<file path="src/rtl/ifetch_unit_if.sv">
// ifetch_unit_if: groups the instruction-memory request bus and the
// fetch-to-decode instruction handoff into one bundle.
//   imem_req/imem_addr     fetch request and word-aligned address (fetch -> memory)
//   imem_ack/imem_rdata    data return strobe and instruction word (memory -> fetch)
//   ir/ir_pc/ir_valid      fetched instruction, its address, valid (fetch -> decode)
//   ir_ready               decode accepts ir this cycle (decode -> fetch)
// The master modport is the fetch unit; the slave modport is the environment
// (memory plus decoder) on the other side.
interface ifetch_unit_if;
  logic        imem_req;
  logic [31:0] imem_addr;
  logic        imem_ack;
  logic [31:0] imem_rdata;
  logic [31:0] ir;
  logic [31:0] ir_pc;
  logic        ir_valid;
  logic        ir_ready;

  modport master (
    output imem_req, imem_addr, ir, ir_pc, ir_valid,
    input  imem_ack, imem_rdata, ir_ready
  );

  modport slave (
    input  imem_req, imem_addr, ir, ir_pc, ir_valid,
    output imem_ack, imem_rdata, ir_ready
  );
endinterface

</file>
<file path="src/rtl/ifetch_unit.sv">
// ifetch_unit: instruction fetch stage. Holds the fetch PC, requests one word
// at a time from instruction memory and hands each word with its PC to decode.
// Ports:
//   clk          system clock, rising edge
//   rst_n        asynchronous active-low reset
//   bus          ifetch_unit_if.master (imem req/ack bus + ir valid/ready handoff)
//   redirect     load redirect_pc as the next fetch address, drop current word
//   redirect_pc  new fetch address, bits [1:0] forced to zero
//   halt         stop fetching once any outstanding request completes
// Every output comes straight from a register, so no input reaches an output
// in the same cycle.
module ifetch_unit #(
  parameter logic [31:0] RESET_PC = 32'h0000_0000
) (
  input  logic               clk,
  input  logic               rst_n,
  ifetch_unit_if.master      bus,
  input  logic               redirect,
  input  logic [31:0]        redirect_pc,
  input  logic               halt
);

  typedef enum logic [2:0] {
    IDLE  = 3'd0,
    REQ   = 3'd1,
    FULL  = 3'd2,
    DRAIN = 3'd3,
    HALT  = 3'd4
  } state_t;

  state_t      state_r;
  logic [31:0] fetch_pc_r;
  logic [31:0] pending_pc_r;  // redirect target parked until the old request drains
  logic        halt_pend_r;   // halt seen while a request was outstanding
  logic [31:0] ir_r;
  logic [31:0] ir_pc_r;
  logic        ir_valid_r;
  logic        imem_req_r;

  logic [31:0] target_s;
  logic [31:0] next_pc_s;

  assign target_s  = redirect_pc & 32'hFFFF_FFFC;
  assign next_pc_s = fetch_pc_r + 32'd4;  // wraps modulo 2^32

  assign bus.imem_req  = imem_req_r;
  assign bus.imem_addr = fetch_pc_r;
  assign bus.ir        = ir_r;
  assign bus.ir_pc     = ir_pc_r;
  assign bus.ir_valid  = ir_valid_r;

  // Fetch state machine with all outputs registered alongside the state.
  always_ff @(posedge clk or negedge rst_n) begin
    if (!rst_n) begin
      state_r      <= IDLE;
      fetch_pc_r   <= RESET_PC;
      pending_pc_r <= RESET_PC;
      halt_pend_r  <= 1'b0;
      ir_r         <= 32'd0;
      ir_pc_r      <= 32'd0;
      ir_valid_r   <= 1'b0;
      imem_req_r   <= 1'b0;
    end else begin
      case (state_r)
        IDLE: begin
          if (halt) begin
            state_r    <= HALT;
            imem_req_r <= 1'b0;
            ir_valid_r <= 1'b0;
          end else if (redirect) begin
            fetch_pc_r <= target_s;
            state_r    <= REQ;
            imem_req_r <= 1'b1;
          end else begin
            state_r    <= REQ;
            imem_req_r <= 1'b1;
          end
        end

        REQ: begin
          if (halt || halt_pend_r) begin
            // Halt beats redirect; the in-flight word is dropped on ack.
            if (bus.imem_ack) begin
              state_r     <= HALT;
              imem_req_r  <= 1'b0;
              halt_pend_r <= 1'b0;
            end else begin
              halt_pend_r <= 1'b1;
            end
          end else if (redirect) begin
            if (bus.imem_ack) begin
              // Returned word belongs to the old path: drop it, refetch at target.
              fetch_pc_r <= target_s;
            end else begin
              // Address must stay on the old word until memory answers.
              pending_pc_r <= target_s;
              state_r      <= DRAIN;
            end
          end else if (bus.imem_ack) begin
            ir_r       <= bus.imem_rdata;
            ir_pc_r    <= fetch_pc_r;
            ir_valid_r <= 1'b1;
            fetch_pc_r <= next_pc_s;
            state_r    <= FULL;
            imem_req_r <= 1'b0;
          end else begin
            state_r <= REQ;
          end
        end

        FULL: begin
          if (halt) begin
            state_r    <= HALT;
            ir_valid_r <= 1'b0;
          end else if (redirect) begin
            // Drop the held word even if decode is ready this cycle.
            fetch_pc_r <= target_s;
            ir_valid_r <= 1'b0;
            state_r    <= REQ;
            imem_req_r <= 1'b1;
          end else if (bus.ir_ready) begin
            ir_valid_r <= 1'b0;
            state_r    <= REQ;
            imem_req_r <= 1'b1;
          end else begin
            state_r <= FULL;
          end
        end

        DRAIN: begin
          if (bus.imem_ack) begin
            // A redirect landing on the ack cycle is the newest target.
            if (redirect && !halt) begin
              fetch_pc_r <= target_s;
            end else begin
              fetch_pc_r <= pending_pc_r;
            end
            if (halt || halt_pend_r) begin
              state_r     <= HALT;
              imem_req_r  <= 1'b0;
              halt_pend_r <= 1'b0;
            end else begin
              state_r <= REQ;
            end
          end else if (halt) begin
            halt_pend_r <= 1'b1;
          end else if (redirect) begin
            pending_pc_r <= target_s;
          end else begin
            state_r <= DRAIN;
          end
        end

        HALT: begin
          if (redirect && !halt) begin
            fetch_pc_r <= target_s;
            state_r    <= REQ;
            imem_req_r <= 1'b1;
          end else begin
            state_r <= HALT;
          end
        end

        default: begin
          state_r     <= IDLE;
          imem_req_r  <= 1'b0;
          ir_valid_r  <= 1'b0;
          halt_pend_r <= 1'b0;
        end
      endcase
    end
  end

endmodule
</file>
<file path="src/flat_wrapper.sv">
// flat-port wrapper written by rule: the top's interface ports become plain ports
module ifetch_unit_flat 
#(
  parameter logic [31:0] RESET_PC = 32'h0000_0000
)
  (clk, rst_n, redirect, redirect_pc, halt, bus_imem_req, bus_imem_addr, bus_ir, bus_ir_pc, bus_ir_valid, bus_imem_ack, bus_imem_rdata, bus_ir_ready);
  ifetch_unit_if bus_i ();
  input  logic clk;
  input  logic rst_n;
  input  logic redirect;
  input  logic [31:0] redirect_pc;
  input  logic halt;
  output wire logic [$bits(bus_i.imem_req)-1:0] bus_imem_req;
  output wire logic [$bits(bus_i.imem_addr)-1:0] bus_imem_addr;
  output wire logic [$bits(bus_i.ir)-1:0] bus_ir;
  output wire logic [$bits(bus_i.ir_pc)-1:0] bus_ir_pc;
  output wire logic [$bits(bus_i.ir_valid)-1:0] bus_ir_valid;
  input wire logic [$bits(bus_i.imem_ack)-1:0] bus_imem_ack;
  input wire logic [$bits(bus_i.imem_rdata)-1:0] bus_imem_rdata;
  input wire logic [$bits(bus_i.ir_ready)-1:0] bus_ir_ready;
  assign bus_imem_req = bus_i.imem_req;
  assign bus_imem_addr = bus_i.imem_addr;
  assign bus_ir = bus_i.ir;
  assign bus_ir_pc = bus_i.ir_pc;
  assign bus_ir_valid = bus_i.ir_valid;
  assign bus_i.imem_ack = bus_imem_ack;
  assign bus_i.imem_rdata = bus_imem_rdata;
  assign bus_i.ir_ready = bus_ir_ready;
  ifetch_unit #(.RESET_PC(RESET_PC)) u_core (.clk(clk), .rst_n(rst_n), .bus(bus_i), .redirect(redirect), .redirect_pc(redirect_pc), .halt(halt));
endmodule
</file>
<file path="config.mk">
export PLATFORM = ihp-sg13g2
export DESIGN_NAME = ifetch_unit_flat
export DESIGN_NICKNAME = d
export VERILOG_FILES = /design/src/rtl/ifetch_unit_if.sv /design/src/rtl/ifetch_unit.sv /design/src/flat_wrapper.sv
export SDC_FILE = /design/constraint.sdc
export NUM_CORES = 1
export LEC_CHECK = 0
export BUFFER_PORTS_ARGS = -buffer_cell sg13g2_buf_4
export CAP_MARGIN = 20
export CORE_AREA = 35 35 292 193
export CTS_BUF_LIST = sg13g2_buf_16
export CTS_CLUSTER_SIZE = 8
export DETAILED_ROUTE_END_ITERATION = 6
export DIE_AREA = 0 0 327 228
export GPL_TIMING_DRIVEN = 0
export HOLD_SLACK_MARGIN = 0.03
export PLACE_DENSITY = 0.46
export RECOVER_POWER = 100
export SLEW_MARGIN = 20
export SYNTH_ARGS = -nofsm -noshare
export SYNTH_HDL_FRONTEND = slang
export SYNTH_SLANG_ARGS = --single-unit
</file>
<file path="constraint.sdc">
create_clock -name clk -period 1.6 [get_ports clk]
set_input_delay 0.16 -clock clk [delete_from_list [all_inputs] [get_ports clk]]
set_output_delay 0.16 -clock clk [all_outputs]
set_load 0.02 [all_outputs]
</file>
==> metrics.md, run 1 <==
| Metric | Value |
|---|---|
| Grt ovf | 0 |
| Leak Pwr | 1570 nW |
| Worst vdd ir | 16300 uV |
| Largest net degree at the start of global routing | 17 |
| Buf/Inv on CP | 7 |
| Starting DRT DRC Count | 234 |
| Power, Total | 16.8 mW |
| TAP cells | 0 |
| Slowest cell on the critical path | buf_4 |
| Busiest grt layer | Metal2 |
| Critical-path cell list | buf_2, buf_1, buf_2, nand3_1, nor3_2, buf_4, buf_8, buf_1, buf_4, mux2_1 |
| CP max FO | 8 |
| Logic gate share of total power | 23.0% |
| Final period util | 96.8% |
| Finished Layout Cells | 947 |
| IO Count | 168 |
| Total track usage | 6.19% |
| Filler instances | 2394 |
| Drt total wl | 36100 um |
| Rows | 41 |
| Buffers on Ports | 160 |
| Final max-slew violation count | 0 |
| Layout net count | 1019 |
| Die Y | 228 um |
| Hpwl dp | 29000 um |
| DRC | 0 |
| Hold path startpoint | redirect_pc[30] |
| CTS buffer count | 49 |
| Core Footprint | 0.0398 mm^2 |
| Reg area | 0.00628 mm^2 |
| Multi-input logic area | 0.00483 mm^2 |
| Synthesized area per cell | 18.7 um^2 |
| Net Sw Frac | 26.2% |
| Post-synth top flop | dfrbpq_1 |
| Metal3 Use GR | 11.2% |
| Crit end category | flop |
| Failing checks | max-fanout violations |
| Post-synth top cells | 128 x dfrbpq_1, 93 x mux2_1, 71 x o21ai_1 |
| Max-fanout violation count | 1 |
| R2r startpoint | u_core.state_r[0]$_DFFE_PN0P_ |
| Yosys top cell by area | dfrbpq_1 |
| Max Freq | 0.645 GHz |
| Critical path class | flop to flop |
| Psw | 4.41 mW |
| # placed instances | 852 |
| Die W | 327 um |
| Metal2 GRT Util | 13.7% |
| Clock Pin Slew Worst Setup and Hold Paths | 20 ps |
| Clk buf depth | 3 |
| CP required | 1770 ps |
| Final Hold Vio Count | 0 |
| Total internal power | 12.4 mW |
| Top post-synthesis cells by area | dfrbpq_1 53%, mux2_1 14%, o21ai_1 5.5%, and3_1 2.5%, a221oi_1 2.5% |
| Clk pwr share | 35.1% |
| Routed vias/inst | 6.27 |
| Synth Register Bits | 128 |
| Starting Density | 29.5% |
| Avg WL per Cell | 38.2 um |
| YS warnings | 1 |
| # setup viols final | 0 |
| Sink Count | 128 |
| GP Congestion | 0.505 |
| DR pass1 iterations | 4 |
| Max H-tree Level | 5 |
| Number of global-route vias before repair | 6309 |
| Vias post-DR | 5942 |
| TNS Setup | 0 ps |
| Total die area | 0.0746 mm^2 |
| CTS root buf | buf_16 |
| Fraction of layout cells with a size suffix above 1 | 20.5% |
| Initial antenna violation count | 0 |
| Worst Path Arrival | 1720 ps |
| Minimum clock period | 1550 ps |
| CTS tree | built |
| Post-synthesis sequential area ratio | 53.4% |
| Metal4 Usage GRT | 0% |
| Top-count cell post-synth | dfrbpq_1 |
| Post-Syn Instances | 627 |
| Synthesized area | 0.0117 mm^2 |
| Slowest stage delay, CP | 170 ps |
| Worst-Skew Late Latency | 290 ps |
| First-pass GRT wire length | 51400 um |
| Crit start category | flop |
| Share of the synthesized area in the top cell type | 53.4% |
| Slew @ Worst Pin | 314 ps |
| Slew HR | 87.5% |
| CP delay by family, top | buffers and inverters |
| Final clock skew | 17.1 ps |
| Run status | finished with violations |
| Register share of total power | 41.9% |
| Hold/Removal Path Class | input pin to flop |
| Synth unique cells | 29 |
| Hold_ws | 46.9 ps |
| Power density cells | 990 mW/mm^2 |
| Max Cap Violations | 0 |
| # diodes | 0 |
| Synth-to-layout area growth | 44.7% |
| Crit. Startpoint | u_core.state_r[0]$_DFFE_PN0P_ |
| Post-route ant nets | 0 |
-- path summary, 6_finish.rpt --
path | endpoint | slack, ps | cells past startpoint
min reg2reg | u_core.pending_pc_r[21]$_DFFE_PN0P_ | 300 | 2
min | u_core.pending_pc_r[30]$_DFFE_PN0P_ | 50 | 3
max reg2reg | u_core.bus.ir_pc[9]$_DFFE_PN0P_ | 50 | 10
max | u_core.bus.ir_pc[9]$_DFFE_PN0P_ | 50 | 10
min in group asynchronous | u_core.pending_pc_r[18]$_DFFE_PN0P_ | 560 | 3
max in group asynchronous | u_core.pending_pc_r[14]$_DFFE_PN0P_ | 350 | 5
-- flip-flops by register name, summed over array words and instances, names as in the netlist --
signal and cells:
u_core.bus.ir 32, u_core.bus.imem_addr 30, u_core.bus.ir_pc 30, u_core.pending_pc_r 30, u_core.state_r 3, u_core.bus.imem_req 1, u_core.bus.ir_valid 1, u_core.halt_pend_r 1
-- power by group through the flow --
stage,combinational [mW],clock [mW],sequential (mW)
floorplan,1.68,0,7.41
global placement,4.27,0,7.08
detailed placement,4.39,0,7.11
CTS,4.47,5.95,7.09
global route,4.26,6.12,7.20
finish,3.87,5.91,7.06
-- cells in the final DEF, fill, tap and decap left out, types with 5 or more instances in the layout --
cell type	n
buf_1	165
dfrbpq_1	123
mux2_1	93
buf_4	77
o21ai_1	71
buf_16	49
buf_2	45
nor2_1	33
dlygate4sd3_1	32
a21oi_1	30
inv_1	26
and3_1	23
nand2_1	22
a221oi_1	20
nand3_1	18
nand4_1	17
nor3_1	16
a21o_1	14
and2_1	13
buf_8	10
a22oi_1	8
nor2b_1	7
or2_1	6
nand2b_1	6
dfrbpq_2	5
-- final cells by class --
| type | instances | share of cell area (%) |
|---|---|---|
| Sequential cell | 128 | 36.9 |
| Multi-Input combinational cell | 410 | 28.4 |
| Timing Repair Buffer | 270 | 17.1 |
| Clock buffer | 49 | 13.1 |
| Buffer | 60 | 3.45 |
| Inverter | 26 | 0.832 |
| Tie cell | 4 | 0.171 |
-- routing by layer --
layer	part of all wire (%)	up-vias	wire (um)
Metal5	0.014	-	5
Metal4	1.1	2	413
Metal3	49	96	17600
Metal2	50	2857	18100
Metal1	-	2987	-
-- metrics by stage --
| stage | setup slack (ps) | instance area [um^2] | util (%) |
|---|---|---|---|
| final | 50.6 | 17000 | 42.7 |
| after floorplan | 237 | 11800 | - |
| after detailed placement | -377 | 14500 | 36.5 |
| after CTS | 0.0714 | 17200 | 43.2 |
| after global placement | -99.2 | 14100 | 35.4 |
| after global routing | -0.506 | 17000 | 42.7 |
-- logic make-up after synthesis --
family / after synthesis / synth area share, %
AOI/OAI and AO/OA: 143 / 12.5
buffers and inverters: 88 / 5.70
DFF: 128 / 53.4
muxes: 93 / 14.4
other: 1 / 0.0618
and+or+nand+nor: 174 / 14.0
-- worst register-to-register path, stage by stage, from the launching register on --
cell	delay, ps
dfrbpq_1	160
buf_2	100
buf_1	100
buf_2	130
nand3_1	130
nor3_2	140
buf_4	170
buf_8	90
buf_1	110
buf_4	150
mux2_1	170
-- repair_timing --
item | CTS | global route
setup endpoints to repair | 100 | 79
hold buffers | 14 | 18
pin swaps | 5 | 5
resized for setup | 26 | 38
setup buffers | 11 | 6
hold endpoints to repair | 14 | 18
No activity file was read; power rests on OpenSTA's default activity.
==> run 2: changes to the inputs <==
Settings changed: CORE_AREA 35 35 292 193 to 18 18 275 176, DIE_AREA 0 0 327 228 to 0 0 293 194, PLACE_DENSITY 0.46 to unset.
==> run 2 against run 1 <==
Net effect:
- the run still ends with max-fanout violations unresolved
- clock skew down 6.8 ps
- flip-flop and latch count unchanged
- die area fell by 24%
- global-route usage up 1.3 points
- core utilization is 0.44 points lower
- count of clock-buffer cells in the layout unchanged
- clock power about the same
- critical path depth down 1
- critical path type unchanged
==> metrics.md, run 2 (same netlist as run 1, synthesis figures left out) <==
| Metric | Value |
|---|---|
| Slew @ Worst Pin | 333 ps (+19.4 ps) |
| Avg WL per Cell | 34.5 um (-9.5%) |
| Synth-to-layout area growth | 43.0% |
| Routed vias/inst | 6.31 (+0.55%) |
| Max Cap Violations | 0 (unchanged) |
| Final clock skew | 10.2 ps (-6.84 ps) |
| Rows | 41 (unchanged) |
| Largest net degree at the start of global routing | 17 (unchanged) |
| Worst-Skew Late Latency | 290 ps (about the same) |
| Reg2reg path depth | 9 (-1) |
| Slowest stage delay, CP | 230 ps (+60 ps) |
| Worst Path Arrival | 1680 ps (-40 ps) |
| Failing checks | max-fanout violations |
| Critical path class | flop to flop |
| Finished Layout Cells | 942 (-0.53%) |
| Final max-slew violation count | 0 (unchanged) |
| RR Endpoint | u_core.bus.imem_addr[23]$_DFFE_PN0P_ |
| Vias post-DR | 5943 (+0.017%) |
| Hold_ws | 41.8 ps (-5.12 ps) |
| Crit start category | flop |
| Setup slack after layout | 67.1 ps (+16.5 ps) |
| Final Hold Vio Count | 0 (unchanged) |
| Endpoint, Worst Hold | u_core.pending_pc_r[21]$_DFFE_PN0P_ |
| CTS tree | built |
| Reg-to-reg slack, setup | 70 ps (+20 ps) |
| Power density cells | 992 mW/mm^2 (+0.18%) |
| Total die area | 0.0568 mm^2 (-24%) |
| CP delay by family, top | buffers and inverters |
| Crit end category | flop |
| Placed Area | 0.0145 mm^2 (unchanged) |
| Core Footprint | 0.0397 mm^2 (-0.19%) |
| Hold/Removal Path Class | input pin to flop |
| Slowest cell on the critical path | buf_1 |
| GP Congestion | 0.479 (-5.3%) |
| Grt ovf | 0 (unchanged) |
| Commonest non-fill, non-tap cell in the layout | buf_1 |
| Power, Total | 16.7 mW (-1.0%) |
| Worst vdd ir | 9060 uV (-44%) |
| Min-Delay Path Depth | 3 (unchanged) |
| R2r startpoint | u_core.state_r[2]$_DFFE_PN0P_ |
| Filler instances | 2381 (-0.54%) |
| Max Freq | 0.652 GHz (+1.1%) |
| Fraction of layout cells with a size suffix above 1 | 19.6% (-0.85 points) |
| Minimum clock period | 1530 ps (-16.5 ps) |
| DR pass1 iterations | 5 (+1) |
| Post-route ant nets | 0 (unchanged) |
| First-pass GRT wire length | 47900 um (-6.9%) |
| Layout net count | 1014 (-0.49%) |
| Max-fanout violation count | 1 (unchanged) |
| Drt total wl | 32500 um (-9.9%) |
| Die W | 293 um (-10%) |
| DRC | 0 (unchanged) |
| Sink Count | 128 (unchanged) |
| Run status | finished with violations |
| Slew HR | 86.7% (-0.77 points) |
| # setup viols final | 0 (unchanged) |
| Initial antenna violation count | 0 (unchanged) |
| Final Cell Area | 0.0168 mm^2 (-1.2%) |
| Most frequent cells in the layout | 173 x buf_1, 127 x dfrbpq_1, 93 x mux2_1 |
| CP max FO | 8 (unchanged) |
| CP required | 1750 ps (-20 ps) |
| Starting DRT DRC Count | 291 (+24%) |
| CTS root buf | buf_16 |
| Pre-CTS setup slack | -335 ps (+41.3 ps) |
| # diodes | 0 (unchanged) |
| Die Y | 194 um (-15%) |
| TAP cells | 0 (unchanged) |
| # placed instances | 852 (unchanged) |
| Starting Density | 29.6% (+0.055 points) |
| CTS buffer count | 49 (unchanged) |
| Max H-tree Level | 5 (unchanged) |
| Clock Pin Slew Worst Setup and Hold Paths | 20 ps (about the same) |
| Hold path startpoint | redirect_pc[21] |
| Critical-path cell list | buf_2, nand2b_1, buf_2, buf_4, nor3_2, buf_1, buf_1, a221oi_1, o21ai_1 |
| Max reg flops | 32 (unchanged) |
| Hpwl dp | 24800 um (-14%) |
| Buf/Inv on CP | 5 (-2) |
| Total track usage | 7.48% (+1.3 points) |
| Leak Pwr | 1580 nW (+0.41%) |
| Final period util | 95.8% (-1.0 points) |
| Number of global-route vias before repair | 6303 (-0.095%) |
| Buffers on Ports | 160 (unchanged) |
| Clk buf depth | 3 (unchanged) |
| IO Count | 168 (unchanged) |
[run 2: cell type report]
type | instances | area, um^2 | share of cell area, %
plain buffers | 61 | 548 | 3.26
multi-input cells | 410 | 4830 | 28.8
inverters | 26 | 142 | 0.843
clock buffers | 49 | 2220 | 13.2
repair buffers | 264 | 2750 | 16.4
flip-flops and latches | 128 | 6270 | 37.3
tie cells | 4 | 29.0 | 0.173
[run 2: how the worst max path moves through the flow]
| stage | endpoint | slack, ps | cells after the start | start |
|---|---|---|---|---|
| after global placement | u_core.bus.ir[16]$_DFFE_PN0P_ | -40 | 8 | halt |
| after detailed placement | u_core.pending_pc_r[30]$_DFFE_PN0P_ | -340 | 13 | u_core.state_r[2]$_DFFE_PN0P_ |
| after global routing | u_core.bus.imem_addr[31]$_DFFE_PN0P_ | -20 | 8 | u_core.bus.imem_addr[3]$_DFFE_PN0P_ |
| after floorplan | u_core.bus.imem_addr[29]$_DFFE_PN0P_ | 240 | 8 | u_core.bus.imem_addr[2]$_DFFE_PN0P_ |
| final | u_core.bus.imem_addr[23]$_DFFE_PN0P_ | 70 | 9 | u_core.state_r[2]$_DFFE_PN0P_ |
| after CTS | u_core.bus.ir_pc[11]$_DFFE_PN0P_ | 1 | 9 | u_core.state_r[0]$_DFFE_PN0P_ |
[run 2: routing by layer]
layer	track usage, %	up-vias	routed length, um
Metal5	0.0485	-	77
Metal4	0.0155	6	863
Metal3	14.0	163	16800
Metal2	16.0	2801	14800
Metal1	-	2973	-
[run 2: tightest hold or removal path: cells and delay by family]
kind | cells | cell delay (ps)
buffers and inverters | 1 | 60
AO/OA/AOI/OAI | 1 | 40
AND/OR/NAND/NOR | 1 | 30
[run 2: power by group]
part | internal, mW | total [mW] | switching [mW]
registers | 6.35 | 7.02 | 0.672
clock network | 4.43 | 5.90 | 1.47
logic | 1.58 | 3.74 | 2.16
[run 2: metrics by stage]
| step | util, % | TNS (ps) |
|---|---|---|
| final | 42.3 | 0 |
| after global routing | 42.3 | -20.2 |
| after CTS | 43.1 | 0 |
| after detailed placement | 36.6 | -22170 |
| after global placement | 35.5 | -1560 |
| after floorplan | - | 0 |
[run 2: what timing repair did]
item | in CTS | in global routing
hold endpoints to repair | 15 | 10
setup endpoints to repair | 100 | 91
setup buffers | 4 | 13
hold buffers | 15 | 10
resized for setup | 24 | 25
pin swaps | 3 | 7
==> run 3: changes to the inputs <==
Settings changed: REMOVE_ABC_BUFFERS set to 1.
==> run 3 against run 2 <==
Net effect:
- the run still ends with max-fanout violations unresolved
- worst hold slack better by 27 ps
- via count down 5.6%
- global-route usage down 0.10 points
- highest routed layer unchanged
- die area unchanged
- final cell count down 4.4%
- fmax up 2.2%
==> metrics.md, run 3 (same netlist as run 1, synthesis figures left out) <==
| Metric | Value |
|---|---|
| Worst Path Arrival | 1660 ps (-20 ps) |
| Final Hold Vio Count | 0 (unchanged) |
| Hpwl dp | 24100 um (-3.0%) |
| Setup slack after layout | 100 ps (+33.4 ps) |
| CP required | 1760 ps (about the same) |
| Layout net count | 973 (-4.0%) |
| CP max FO | 8 (unchanged) |
| Leak Pwr | 1590 nW (+0.85%) |
| CTS tree | built |
| Logic gate share of total power | 21.2% (-1.3 points) |
| Max-fanout violation count | 1 (unchanged) |
| TNS Setup | 0 ps (unchanged) |
| R2r startpoint | u_core.state_r[1]$_DFFE_PN0P_ |
| Core Footprint | 0.0397 mm^2 (unchanged) |
| Pre-CTS setup slack | -817 ps (-482 ps) |
| CTS buffer count | 49 (unchanged) |
| Clk buf depth | 3 (unchanged) |
| Crit start category | flop |
| Reg-to-reg slack, setup | 100 ps (+30 ps) |
| # diodes | 0 (unchanged) |
| Max Freq | 0.667 GHz (+2.2%) |
| Failing checks | max-fanout violations |
| Slowest stage delay, CP | 220 ps (about the same) |
| Total track usage | 7.38% (-0.10 points) |
| Register share of total power | 43.1% (+1.0 points) |
| Max H-tree Level | 5 (unchanged) |
| Number of global-route vias before repair | 6088 (-3.4%) |
| Clk pwr share | 35.7% (+0.3 points) |
| Largest net degree at the start of global routing | 17 (unchanged) |
| DRC | 0 (unchanged) |
| Hold path startpoint | redirect_pc[5] |
| Total internal power | 12.4 mW (+0.18%) |
| Min-Delay Path Depth | 2 (-1) |
| Max Cap Violations | 0 (unchanged) |
| Fraction of layout cells with a size suffix above 1 | 21.3% (+1.7 points) |
| Starting DRT DRC Count | 280 (-3.8%) |
| Synth-to-layout area growth | 40.1% |
| Starting Density | 29.6% (unchanged) |
| Power, Total | 16.6 mW (-0.38%) |
| Slew @ Worst Pin | 342 ps (+8.87 ps) |
| Buf/Inv on CP | 4 (-1) |
| TAP cells | 0 (unchanged) |
| Grt ovf | 0 (unchanged) |
| Initial antenna violation count | 0 (unchanged) |
| Worst-Skew Late Latency | 290 ps (about the same) |
| Die W | 293 um (unchanged) |
| Die Y | 194 um (unchanged) |
| Minimum clock period | 1500 ps (-33.4 ps) |
| Net Sw Frac | 25.4% (-0.42 points) |
| First-pass GRT wire length | 46700 um (-2.4%) |
| Slowest cell on the critical path | or4_1 |
| Hold/Removal Path Class | input pin to flop |
| GP Congestion | 0.519 (+8.4%) |
| Final max-slew violation count | 0 (unchanged) |
| Final period util | 93.7% (-2.1 points) |
| Avg WL per Cell | 35.3 um (+2.2%) |
| Vias post-DR | 5610 (-5.6%) |
| DR pass1 iterations | 4 (-1) |
| Slew HR | 86.4% (-0.35 points) |
| CTS root buf | buf_16 |
| Crit end category | flop |
| CP delay by family, top | buffers and inverters |
| Filler instances | 2403 (+0.92%) |
| Final clock skew | 5.65 ps (-4.60 ps) |
| # setup viols final | 0 (unchanged) |
| Power density cells | 1010 mW/mm^2 (+1.7%) |
| Rows | 41 (unchanged) |
| Max reg flops | 32 (unchanged) |
| RR Endpoint | u_core.bus.imem_addr[31]$_DFFE_PN0P_ |
| Buffers on Ports | 161 (+0.63%) |
| Post-route ant nets | 0 (unchanged) |
| IO Count | 168 (unchanged) |
| Psw | 4.22 mW (-2.0%) |
| Reg2reg path depth | 9 (unchanged) |
| Most frequent cells in the layout | 148 x buf_1, 117 x dfrbpq_1, 93 x mux2_1 |
| Drt total wl | 31800 um (-2.3%) |
| Clock Pin Slew Worst Setup and Hold Paths | 20 ps (about the same) |
| Commonest non-fill, non-tap cell in the layout | buf_1 |
| Worst vdd ir | 7810 uV (-14%) |
| Finished Layout Cells | 901 (-4.4%) |
| Critical path class | flop to flop |
| Routed vias/inst | 6.23 (-1.3%) |
| Endpoint, Worst Hold | u_core.pending_pc_r[5]$_DFFE_PN0P_ |
| # placed instances | 821 (-3.6%) |
| Total die area | 0.0568 mm^2 (unchanged) |
| Run status | finished with violations |
| Critical-path cell list | buf_2, nor2_1, o21ai_1, nor2b_1, buf_4, buf_4, buf_2, nor4_1, or4_1 |
| Sink Count | 128 (unchanged) |
==> run 3: cell types whose count changed in the layout (fill, tap and decap cells not counted), sizes merged <==
cell	change
buf	-30
dlygate4sd3	-11
==> run 3: worst max-delay path by stage <==
stage	startpoint	end	slack, ps	cells past startpoint
2_1_floorplan	u_core.state_r[1]$_DFFE_PN0P_	u_core.bus.ir[0]$_DFFE_PN0P_	-2410	4
3_3_place_gp	u_core.state_r[1]$_DFFE_PN0P_	u_core.bus.ir[13]$_DFFE_PN0P_	-4550	4
3_5_place_dp	u_core.state_r[2]$_DFFE_PN0P_	u_core.bus.imem_addr[10]$_DFFE_PN0P_	-820	13
4_1_cts	u_core.state_r[0]$_DFFE_PN0P_	u_core.pending_pc_r[31]$_DFFE_PN0P_	3	9
5_1_grt	u_core.state_r[1]$_DFFE_PN0P_	u_core.bus.imem_addr[3]$_DFFE_PN0P_	-30	9
6_report	u_core.state_r[1]$_DFFE_PN0P_	u_core.bus.imem_addr[31]$_DFFE_PN0P_	100	9
==> run 3: repair_timing <==
action | CTS | global route
pin swaps | 5 | 5
gates resized for setup | 53 | 30
endpoints found under the setup margin | 122 | 91
gates cloned | 0 | 0
setup buffers | 14 | 7
hold buffers | 9 | 5
hold endpoints to repair | 9 | 5
==> run 3: worst register-to-register path, stage by stage, from the launching register on <==
cell	delay, ps
dfrbpq_1	180
buf_2	120
nor2_1	70
o21ai_1	130
nor2b_1	170
buf_4	150
buf_4	140
buf_2	140
nor4_1	70
or4_1	220
==> run 3: layout make-up <==
cell class / instances / area (um^2) / area share, %
timing repair buffer: 284 / 2950 / 17.9
tie: 4 / 29.0 / 0.176
multi-input combinational: 410 / 4820 / 29.3
clock buffer: 49 / 2220 / 13.5
inverter: 26 / 143 / 0.871
sequential: 128 / 6290 / 38.2
==> run 3: metrics by stage <==
stage                     utilization [%]  instance area (um^2)  hold WS [ps]
final                                41.4                 16500          68.5
after global routing                 41.4                 16500          34.2
after CTS                            42.4                 16900          32.9
after detailed placement             35.9                 14200           296
after global placement               34.2                 13600           290
after floorplan                         -                 11200           256
==> run 3: per-layer routing <==
| layer | wire (um) | GRT usage (%) | vias to the layer above | share of wire [%] |
|---|---|---|---|---|
| Metal5 | 2 | 0 | - | 0.0063 |
| Metal1 | - | - | 2886 | - |
| Metal2 | 15200 | 16.4 | 2595 | 48 |
| Metal4 | 798 | 0 | 2 | 2.5 |
| Metal3 | 15800 | 13.4 | 127 | 50 |
==> run 3: power groups by stage <==
stage	sequential [mW]	combinational, mW	clock (mW)
6_report	7.15	3.52	5.92
5_1_grt	7.31	3.86	6.14
4_1_cts	7.21	4.03	5.97
3_5_place_dp	7.18	3.95	0
3_3_place_gp	7.21	3.83	0
2_1_floorplan	7.51	1.49	0
